<file path="config.mk">
export PLATFORM = asap7
export DESIGN_NAME = dm_port_ctrl
export DESIGN_NICKNAME = d
export VERILOG_FILES = /design/src/rtl/dm_port_ctrl.sv
export SDC_FILE = /design/constraint.sdc
export NUM_CORES = 1
export LEC_CHECK = 0
export BUFFER_PORTS_ARGS = -buffer_cell BUFx4_ASAP7_75t_R
export CAP_MARGIN = 5
export CORE_ASPECT_RATIO = 1.4
export CORE_UTILIZATION = 64
export CORNER = BC
export CTS_CLUSTER_DIAMETER = 15
export CTS_CLUSTER_SIZE = 30
export DETAILED_ROUTE_END_ITERATION = 16
export GPL_TIMING_DRIVEN = 0
export PLACE_DENSITY = 0.87
export SLEW_MARGIN = 20
export SYNTH_ARGS = -nofsm -noshare
export SYNTH_HDL_FRONTEND = slang
export SYNTH_SLANG_ARGS = --single-unit
</file>
<file path="constraint.sdc">
# times in ps, capacitances in fF
create_clock -name CLK -period 780 [get_ports CLK]
set_clock_uncertainty 20 [all_clocks]
set_input_delay 156 -clock CLK [delete_from_list [all_inputs] [get_ports CLK]]
set_output_delay 156 -clock CLK [all_outputs]
set_load 2 [all_outputs]
</file>
<file path="src/rtl/dm_port_ctrl.sv">
// dm_port_ctrl: data-memory port controller with a posted store buffer.
//
// The CPU side issues level loads (MemRead_IN) and one-cycle store pulses
// (MemWrite_IN). Stores go into a FIFO store buffer. The buffer drains ahead
// of loads, so a load always sees every store issued before it. Every SRAM
// transaction waits LAT cycles first. Partial stores use a read-modify-write
// sequence. Byte lanes are big-endian: offset 0 is bits [31:24].
//
// Ports
//   CLK, RESET          clock, asynchronous active-high reset
//   MemRead_IN          level load request, held until DataValid_OUT
//   MemWrite_IN         one-cycle store pulse
//   MemFlush_IN         one-cycle flush request
//   Address_IN          byte address; bits [ADDR_W+1:2] select the SRAM word
//   WriteData_IN        store data; the low n bytes are used
//   WriteSize_IN        0=word, 1=byte, 2=half, 3=three bytes
//   ReadData_OUT        last loaded word; holds until the next load completes
//   DataValid_OUT       one-cycle load-complete pulse
//   Busy_OUT            store buffer full
//   FlushDone_OUT       one-cycle pulse when a requested flush has drained
//   Overflow_OUT        sticky: a store was dropped because the buffer was full
//   sram_en/we/addr/wdata, sram_rdata
//                       single-port SRAM; read data arrives the cycle after en
module dm_port_ctrl #(
    parameter int ADDR_W   = 10,
    parameter int LAT      = 2,
    parameter int WB_DEPTH = 4
) (
    input  logic              CLK,
    input  logic              RESET,
    input  logic              MemRead_IN,
    input  logic              MemWrite_IN,
    input  logic              MemFlush_IN,
    input  logic [31:0]       Address_IN,
    input  logic [31:0]       WriteData_IN,
    input  logic [1:0]        WriteSize_IN,
    output logic [31:0]       ReadData_OUT,
    output logic              DataValid_OUT,
    output logic              Busy_OUT,
    output logic              FlushDone_OUT,
    output logic              Overflow_OUT,
    output logic              sram_en,
    output logic              sram_we,
    output logic [ADDR_W-1:0] sram_addr,
    output logic [31:0]       sram_wdata,
    input  logic [31:0]       sram_rdata
);

    localparam int PW = (WB_DEPTH > 1) ? $clog2(WB_DEPTH) : 1;
    localparam int CW = $clog2(WB_DEPTH + 1);

    typedef struct packed {
        logic [ADDR_W+1:0] addr;
        logic [31:0]       data;
        logic [1:0]        size;
    } sb_entry_t;

    typedef enum logic [2:0] {
        IDLE, WAIT, RD, RDCAP, RMW_RD, RMW_MRG, WR, RESP
    } state_t;

    state_t state, state_d;

    // Only the word-address bits and the byte offset are used.
    logic unused_addr_hi;
    assign unused_addr_hi = ^Address_IN[31:ADDR_W+2];

    // ------------------------------------------------------------------
    // Store buffer
    // ------------------------------------------------------------------
    sb_entry_t         sb_mem [WB_DEPTH];
    logic [PW-1:0]     wr_ptr, rd_ptr;
    logic [CW-1:0]     count;
    logic              full, empty, enq, deq;
    sb_entry_t         head;

    assign full  = (count == CW'(WB_DEPTH));
    assign empty = (count == '0);
    assign enq   = MemWrite_IN && !full;
    assign deq   = (state == WR);
    assign head  = sb_mem[rd_ptr];

    function automatic logic [PW-1:0] ptr_inc(input logic [PW-1:0] p);
        return (p == PW'(WB_DEPTH - 1)) ? '0 : p + 1'b1;
    endfunction

    // A store needs the old word unless it covers all four bytes.
    function automatic logic needs_rmw(input logic [1:0] size, input logic [1:0] off);
        return (size != 2'd0) || (off != 2'd0);
    endfunction

    always_ff @(posedge CLK) begin
        if (enq)
            sb_mem[wr_ptr] <= '{addr: Address_IN[ADDR_W+1:0],
                                data: WriteData_IN,
                                size: WriteSize_IN};
    end

    always_ff @(posedge CLK or posedge RESET) begin
        if (RESET) begin
            wr_ptr <= '0;
            rd_ptr <= '0;
            count  <= '0;
        end else begin
            if (enq) wr_ptr <= ptr_inc(wr_ptr);
            if (deq) rd_ptr <= ptr_inc(rd_ptr);
            case ({enq, deq})
                2'b10:   count <= count + 1'b1;
                2'b01:   count <= count - 1'b1;
                default: count <= count;
            endcase
        end
    end

    // ------------------------------------------------------------------
    // Transaction registers
    // ------------------------------------------------------------------
    logic [ADDR_W+1:0] op_addr;
    logic [31:0]       op_data;
    logic [1:0]        op_size;
    logic              op_load;
    logic [31:0]       wr_word;
    logic [3:0]        wait_cnt;
    logic              wait_done;
    logic              take_store, take_load;
    logic              flush_pend, flush_fire;
    logic [31:0]       merged;
    int                mrg_n, mrg_off;

    assign wait_done = (wait_cnt == 4'(LAT - 1));

    // Lay the low mrg_n bytes of op_data, MSB first, over the old word
    // starting at the byte offset. Bytes that would land past offset 3 are
    // discarded.
    always_comb begin
        merged  = sram_rdata;
        mrg_n   = (op_size == 2'd0) ? 4 : int'(op_size);
        mrg_off = int'(op_addr[1:0]);
        for (int o = 0; o < 4; o++) begin
            if (o >= mrg_off && o < mrg_off + mrg_n)
                merged[8*(3-o) +: 8] = op_data[8*(mrg_n-1-(o-mrg_off)) +: 8];
        end
    end

    // ------------------------------------------------------------------
    // FSM
    // ------------------------------------------------------------------
    always_ff @(posedge CLK or posedge RESET) begin
        if (RESET) state <= IDLE;
        else       state <= state_d;
    end

    always_comb begin
        state_d       = state;
        take_store    = 1'b0;
        take_load     = 1'b0;
        sram_en       = 1'b0;
        sram_we       = 1'b0;
        DataValid_OUT = 1'b0;
        flush_fire    = flush_pend && (state == IDLE) && empty;
        case (state)
            IDLE: begin
                if (!empty) begin
                    take_store = 1'b1;
                    if (LAT == 0)
                        state_d = needs_rmw(head.size, head.addr[1:0]) ? RMW_RD : WR;
                    else
                        state_d = WAIT;
                end else if (MemRead_IN && !MemWrite_IN) begin
                    // A store arriving this cycle must reach SRAM first.
                    take_load = 1'b1;
                    state_d   = (LAT == 0) ? RD : WAIT;
                end
            end
            WAIT: begin
                if (wait_done) begin
                    if (op_load)
                        // A store posted while the load waited would be
                        // bypassed; give up and let IDLE drain it first. The
                        // held MemRead_IN reissues the load.
                        state_d = (empty && !MemWrite_IN) ? RD : IDLE;
                    else
                        state_d = needs_rmw(op_size, op_addr[1:0]) ? RMW_RD : WR;
                end
            end
            RD: begin
                sram_en = 1'b1;
                state_d = RDCAP;
            end
            RDCAP:   state_d = RESP;
            RESP: begin
                DataValid_OUT = 1'b1;
                state_d       = IDLE;
            end
            RMW_RD: begin
                sram_en = 1'b1;
                state_d = RMW_MRG;
            end
            RMW_MRG: state_d = WR;
            WR: begin
                sram_en = 1'b1;
                sram_we = 1'b1;
                state_d = IDLE;
            end
            default: state_d = IDLE;
        endcase
    end

    always_ff @(posedge CLK or posedge RESET) begin
        if (RESET) begin
            wait_cnt     <= '0;
            op_addr      <= '0;
            op_data      <= '0;
            op_size      <= '0;
            op_load      <= 1'b0;
            wr_word      <= '0;
            ReadData_OUT <= '0;
            flush_pend   <= 1'b0;
            Overflow_OUT <= 1'b0;
        end else begin
            wait_cnt <= (state == WAIT) ? wait_cnt + 4'd1 : 4'd0;
            if (take_store) begin
                op_addr <= head.addr;
                op_data <= head.data;
                op_size <= head.size;
                op_load <= 1'b0;
                wr_word <= head.data;
            end
            if (take_load) begin
                op_addr <= Address_IN[ADDR_W+1:0];
                op_load <= 1'b1;
            end
            if (state == RDCAP)   ReadData_OUT <= sram_rdata;
            if (state == RMW_MRG) wr_word      <= merged;
            flush_pend   <= MemFlush_IN || (flush_pend && !flush_fire);
            Overflow_OUT <= Overflow_OUT || (MemWrite_IN && full);
        end
    end

    assign Busy_OUT      = full;
    assign FlushDone_OUT = flush_fire;
    assign sram_addr     = op_addr[ADDR_W+1:2];
    assign sram_wdata    = wr_word;

endmodule
</file>
Yosys cells after proc, flatten, opt, wreduce, memory -nomap -nowiden. Memory sizes are Yosys's and may differ from the RTL's. Index checks and enable logic that the tools add are counted. W data, S select, Z words.

Register bits after elaboration: 127. Bits in latches: 0. Output and inout bits: 80. Input port bits: 103. Memory bits (writable): 184. Word-level logic and storage cells: 114. Memories kept: 1. ROM bits: 0.

Memory list: sb_mem (depth 4, bits a word 46, rd ports 1, clocked after memory_dff 0, wr ports 1, line 71) `sb_entry_t sb_mem [WB_DEPTH];`.

Add/sub/neg operators: 15. Bitwise operators: 0. Magnitude comparators: 7. Multiply operators: 0. Shift operators: 4. Equal/unequal tests: 15. Div/mod/pow operators: 0. Mux-type cells: 32. Reduce and logical (&&, ||, !) cells: 27.

Operators by type and width (count): $shiftx A32 B32 Y8 (3); $mux W32 (2); $lt A1 B32 Y1 const A (1); $lt A2 B32 Y1 const A (1); $lt A3 B32 Y1 const A (1); $mux W8 (4); $shiftx A32 B8 Y8 (1); $mux W12 (2); $pmux W3 S7 (1); $sub A4 B3 Y5 (4); $eq A3 B3 Y1 const B (5); $mux W3 (5); $mux W1 (12); $logic_and A1 B1 Y1 (10); $reduce_bool A2 Y1 (5); $mux W2 (4); $eq A2 B2 Y1 const B (3); $eq A3 B2 Y1 const B (2); $logic_not A3 Y1 (2); $pmux W3 S2 (1); $sub A1 B2 Y3 const A (2); $sub A2 B2 Y3 const A (2); $add A2 B1 Y2 const B (2); $add A2 B3 Y4 (1); 19 further kinds (24).

Depth between registers and ports, before layout. Gate-level depths: netlist (run 1).

Depth in word-level cells: 7. Mapped depth: 9.

Worst setup path after synthesis (run 1). No wires, ideal clock.

Path type: flip-flop to output port. Start point: register state[2]. End point: output sram_we. Path buffers: 1. Data required time: 604.0 ps. Data arrival time: 119.0 ps. Stages on the path, launching flop included: 4. Slack: 485.0 ps. Cell sequence: DFFASRHQNx1 INVx1 AND3x1 BUFx3.

Cells in the longest elaborated chain, start to end: 2.

RTL lines: from (decl) (line 62) `state_t state, state_d;`; from (signal assigned) (line 150) `else state <= state_d;`; $eq A3 B3 Y1 (line 161) `case (state)`; $mux W1 (line 161); to (decl) (line 43) `output logic sram_we,`.

Every way passes these cells.

Worst setup path after layout (run 1). Ends and elaborated chain as after synthesis.

==> results_dict.tcl, run 1 <==
set metrics [dict create \
    wl_per_cell_um 2.35 \
    netlist_instances 1675 \
    endpoint_kind "output port" \
    wl_m4_um 582 \
    synth_seq_cells 311 \
    die_x_um 17.8 \
    final-setup-viol-count 0 \
    io_pins 183 \
    rsz0062_at_grt "no" \
    fmax_mhz 2520 \
    ys.warnings.count 1 \
    diodes 0 \
    internal_power_w 0.00252 \
    crit_path_start_kind "flop" \
    cts_setup_buffers 0 \
    worst_pin_slew_ps 94.8 \
    clock_sinks 311 \
    layout-drive-gt1-share 0.311 \
    swShare 0.373 \
    period_minus_slack_ps 397 \
    critPathKind "reg2out" \
    nets 2085 \
    worstPathRequired_ps 604 \
    finalSetupTns_ps 0 \
    crit_chain "INVx1, AND3x1, BUFx3, BUFx4" \
    worstPathBufferInverterCount 3 \
    synth_simple_gate_area_frac 0.178 \
    drt_iter0_markers 466 \
    final_common_cell "AO21x1" \
    critPathSlowestCell "DFFASRHQNx1" \
    layout_common_cells "240 x AO21x1, 219 x INVx1, 191 x NOR2x1" \
    overflow 0 \
    netlist_area_um2 225 \
    clock_latency_ps 67 \
    finalHoldViolations 0 \
    cts_buffers 14 \
    leakage_nw 144 \
    drv_slew 0 \
    avgSynthCellArea_um2 0.134 \
    place_area_um2 252 \
    hold_path_class "reg2reg" \
    hpwl_um 3860 \
    die_y_um 24.2 \
    dieArea_um2 431 \
    cts-resized-gates 0 \
    track_usage 0.138 \
    port_buffers 162 \
    cts_tree "done" \
    clock-root-buffer "BUFx8" \
    async_flop_share 0.408 \
    wl_m2_um 1600 \
    grt_pass1_vias 14600 \
    pwr-share-clk 0.093 \
    yosysSeqAreaShare 0.453 \
    clk_pin_slew_ps 25 \
    fin_cells 2150 \
    p_switching_w 0.00150 \
    arrival_ps 221 \
    synthXorXnorAreaFrac 0.0108 \
    clock_path_buffers 3 \
    drc 0 \
    status "finished, final reports clean" \
    wl_m3_um 2640 \
    timing.max_cap.violations 0 \
    fin_area_um2 257 \
    critPathTopFamily "buffers and inverters" \
    synthAdderAreaFrac 0.000909 \
    syn2layout_area_growth_pct 14.6 \
    combPwrFrac 0.566 \
    core.rowCount 81 \
    antenna_left 0 \
    synth_comb_area_leader "compound AO/OA/AOI/OAI gates" \
    hold_buffers 0 \
    gp_congestion 0.739 \
    irDropWorstVdd_uv 7960 \
    fin_util 0.746 \
    start_util 0.651 \
    num_vias 15800 \
    drt-pass1-iter-count 6 \
    placedCellCount 2127 \
    fillers 1730 \
    synth_compound_area_frac 0.256 \
    crit_path_max_fanout 7 \
    post-route-period-util 0.509 \
    synth.distinct_cells 39 \
    grt_pass1_wl_um 7710 \
    seqPwrFrac 0.341 \
    crit_path_max_incr_delay_ps 60 \
    synth_flop_cell "DFFHQNx1" \
    wirelength_um 5040 \
    core_um2 345 \
    grt_max_degree 50 \
    slew_headroom 0.704 \
    htreeDepth 1 \
    power.density_nw_per_um2 15600 \
    viasPerCell 7.33 \
]
metrics by stage:
stage | power, W | hold slack [ps] | setup WS [ps]
5_1_grt | 0.00413 | 27.9 | 377
2_1_floorplan | 0.00325 | 26.2 | 368
3_5_place_dp | 0.00365 | 26.0 | 451
4_1_cts | 0.00401 | 26.4 | 382
3_3_place_gp | 0.00362 | 25.8 | 280
6_report | 0.00402 | 26.8 | 383
worst paths after layout:
check	endpoint	cells past startpoint	start	slack [ps]
worst max-delay path	sram_we	4	state[2]	383
worst min-delay path	Overflow_OUT	2	Overflow_OUT	27
worst max register to register	sram_wdata[7]	8	op_addr[1]	477
worst min register to register	Overflow_OUT	2	Overflow_OUT	27
max in group asynchronous	sram_wdata[16]	3	RESET	570
min in group asynchronous	count[2]	2	RESET	90
layout make-up:
| type | instances | area (um2) | share of cell area |
|---|---|---|---|
| Multi-Input combinational cell | 1016 | 99.9 | 0.388 |
| Sequential cell | 311 | 102 | 0.395 |
| Inverter | 222 | 9.77 | 0.0380 |
| Clock buffer | 22 | 4.88 | 0.0190 |
| Buffer | 125 | 13.1 | 0.0510 |
| Timing Repair Buffer | 164 | 17.2 | 0.0667 |
| Tap cell | 162 | 4.72 | 0.0184 |
| Clock inverter | 1 | 0.408 | 0.00159 |
| Tie cell | 127 | 5.55 | 0.0216 |
kinds of logic (layout without fill, tap and decap cells):
logic type | after synthesis | in the layout
fa+ha+maj | 1 | 1
compound gates | 549 | 549
flops | 311 | 311
buf+inv | 347 | 534
simple gates | 451 | 451
xor+xnor | 15 | 15
other cells | 1 | 127
worst register-to-register path: stages, from the launching register on:
cell and delay [ps]:
DFFASRHQNx1 60, INVx1 37, FAx1 39, BUFx2 27, INVx1 27, BUFx2 31, AND3x1 23, AO21x1 13
OA21x2 16
Yosys cell counts, types with 11 or more instances:
cell | n | area [um2]
AO21x2 | 15 | 1.53
DFFHQNx1 | 184 | 53.7
INVx1 | 220 | 9.62
AO221x1 | 22 | 3.21
BUFx2 | 63 | 4.59
NOR2x1 | 191 | 16.7
AO21x1 | 240 | 21.0
BUFx6f | 25 | 3.65
BUFx3 | 25 | 2.19
NAND2x1 | 176 | 15.4
DFFASRHQNx1 | 127 | 48.1
OR3x1 | 31 | 2.71
AND2x2 | 11 | 0.962
AND3x1 | 33 | 2.89
OA211x2 | 119 | 13.9
OA21x2 | 123 | 12.6
power groups by stage:
| stage | Combinational [W] | Clock, W | Sequential [W] |
|---|---|---|---|
| floorplan | 0.00188 | 0 | 0.00137 |
| global placement | 0.00223 | 0 | 0.00139 |
| detailed placement | 0.00226 | 0 | 0.00139 |
| CTS | 0.00227 | 0.000373 | 0.00137 |
| global route | 0.00236 | 0.000386 | 0.00139 |
| finish | 0.00228 | 0.000373 | 0.00137 |
per-layer routing:
| metal | up-vias | track usage | part of all wire |
|---|---|---|---|
| M2 | 8454 | 0.296 | 0.32 |
| M5 | 4 | 0.0402 | 0.040 |
| M7 | - | 0.00181 | 0.0022 |
| M3 | 1188 | 0.309 | 0.52 |
| M4 | 126 | 0.0244 | 0.12 |
| M1 | 5979 | - | - |
| M6 | 4 | 0 | 0 |
sequential cells by signal, summed over array words and instances, names as in the netlist:
| register | flops |
|---|---|
| rd_ptr | 2 |
| count | 3 |
| Overflow_OUT | 1 |
| op_data | 32 |
| sram_wdata | 32 |
| sb_mem | 184 |
| state | 3 |
| ReadData_OUT | 32 |
| wr_ptr | 2 |
| wait_cnt | 4 |
| op_addr | 12 |
| flush_pend | 1 |
| op_size | 2 |
| op_load | 1 |
(Power assumes the default switching activity.)
==> run 2: changes to the inputs <==
CORE_UTILIZATION = 60   (was 64)
PLACE_DENSITY = 0.83   (was 0.87)
clock period = 410 ps   (was 780 ps; I/O delays follow)
==> results_dict.tcl, run 2 (synthesis results as in run 1) <==
set metrics [dict create \
    antenna_left 0 \
    diodes 0 \
    power.density_nw_per_um2 29700 \
    endpoint_kind "output port" \
    worst_pin_slew_ps 101 \
    worstPathRequired_ps 308 \
    nets 2085 \
    clock_path_buffers 3 \
    arrival_ps 222 \
    wl_m2_um 1640 \
    fillers 1935 \
    clock-root-buffer "BUFx8" \
    finalHoldViolations 0 \
    port_buffers 162 \
    rsz0062_at_grt "no" \
    crit_path_max_fanout 7 \
    total_power_w 0.00765 \
    clock_latency_ps 67 \
    grt_pass1_vias 14400 \
    io_pins 183 \
    clk_pin_slew_ps 16 \
    placedCellCount 2133 \
    hold_path_class "in2reg" \
    final_common_cell "AO21x1" \
    grt_max_degree 49 \
    die_y_um 24.9 \
    num_vias 15800 \
    syn2layout_area_growth_pct 14.6 \
    fmax_mhz 3090 \
    hold_buffers 0 \
    wl_m4_um 547 \
    wl_m3_um 2690 \
    viasPerCell 7.32 \
    critPathSlowestCell "DFFASRHQNx1" \
    slew_headroom 0.683 \
    finalSetupTns_ps 0 \
    largest_register "sb_mem" \
    clock_sinks 311 \
    drv_slew 0 \
    post-route-period-util 0.791 \
    wl_per_cell_um 2.36 \
    worstPathBufferInverterCount 3 \
    dieArea_um2 457 \
    die_x_um 18.4 \
    overflow 0 \
    layout-drive-gt1-share 0.311 \
    largest_reg_flops 184 \
    period_minus_slack_ps 324 \
    critPathKind "reg2out" \
    cts_tree "done" \
    layout_common_cells "240 x AO21x1, 219 x INVx1, 191 x NOR2x1" \
    worstHoldPathCells 2 \
    crit_chain "INVx1, AND3x1, BUFx3, BUFx4" \
    cts_buffers 14 \
    htreeDepth 1 \
    start_util 0.607 \
    leakage_nw 144 \
    rrSetupSlack_ps 103 \
    fin_cells 2156 \
    wirelength_um 5080 \
    final-setup-viol-count 0 \
    drt_iter0_markers 461 \
    crit_path_max_incr_delay_ps 60 \
    core_um2 370 \
    irDropWorstVdd_uv 13600 \
    critical_path_depth 4 \
    critPathTopFamily "buffers and inverters" \
    grt_pass1_wl_um 7730 \
    crit_path_start_kind "flop" \
    core.rowCount 84 \
    status "finished, final reports clean" \
    cts-resized-gates 0 \
    drc 0 \
    cts_setup_buffers 0 \
    r2r_cells 8 \
    track_usage 0.132 \
    timing.max_cap.violations 0 \
    drt-pass1-iter-count 4 \
    gp_congestion 0.707 \
    hpwl_um 3850 \
]
-- run 2: cell counts in the layout (fill, tap and decap cells not counted) --
Identical to the previous run, type by type.
-- run 2: cell type report --
cell class,count,area [um2],share of cell area
buffer,125,13.1,0.0510
clock buffer,22,4.88,0.0190
clock inverter,1,0.408,0.00158
inverter,222,9.77,0.0379
multi-input combinational,1016,99.9,0.388
sequential,311,102,0.395
tap,168,4.90,0.0190
tie,127,5.55,0.0216
timing repair buffer,164,17.2,0.0667
-- run 2: where the power goes --
part           internal (W)  total, W  leakage [nW]  switching (W)
registers           0.00216   0.00261          43.7       0.000448
clock network      0.000328  0.000706          4.91       0.000378
logic               0.00231   0.00434          95.6        0.00203
total               0.00480   0.00765           144        0.00285
-- run 2: path summary, 6_finish.rpt --
check                             startpoint         endpoint
worst max-delay path                state[2]          sram_we
worst min-delay path             MemFlush_IN       flush_pend
worst max register to register    op_addr[1]    sram_wdata[5]
worst min register to register  Overflow_OUT     Overflow_OUT
max in group asynchronous              RESET      op_data[26]
min in group asynchronous              RESET  ReadData_OUT[1]
-- run 2: routing by layer --
metal	global-route usage	vias to the layer above	part of all wire
M7	0.00209	-	0.0018
M6	0	2	0
M5	0.0325	2	0.036
M4	0.0222	133	0.11
M3	0.300	1135	0.53
M2	0.282	8523	0.32
M1	-	5978	-
-- run 2: through the flow --
stage / setup slack [ps] / area [um2] / util / hold slack (ps)
floorplan: 71.9 / 230 / - / 26.2
global placement: -16.5 / 252 / 0.680 / 25.8
detailed placement: 113 / 252 / 0.682 / 26.0
CTS: 84.4 / 258 / 0.696 / 10.6
global route: 76.1 / 258 / 0.696 / 9.42
finish: 85.9 / 258 / 0.696 / 12.5
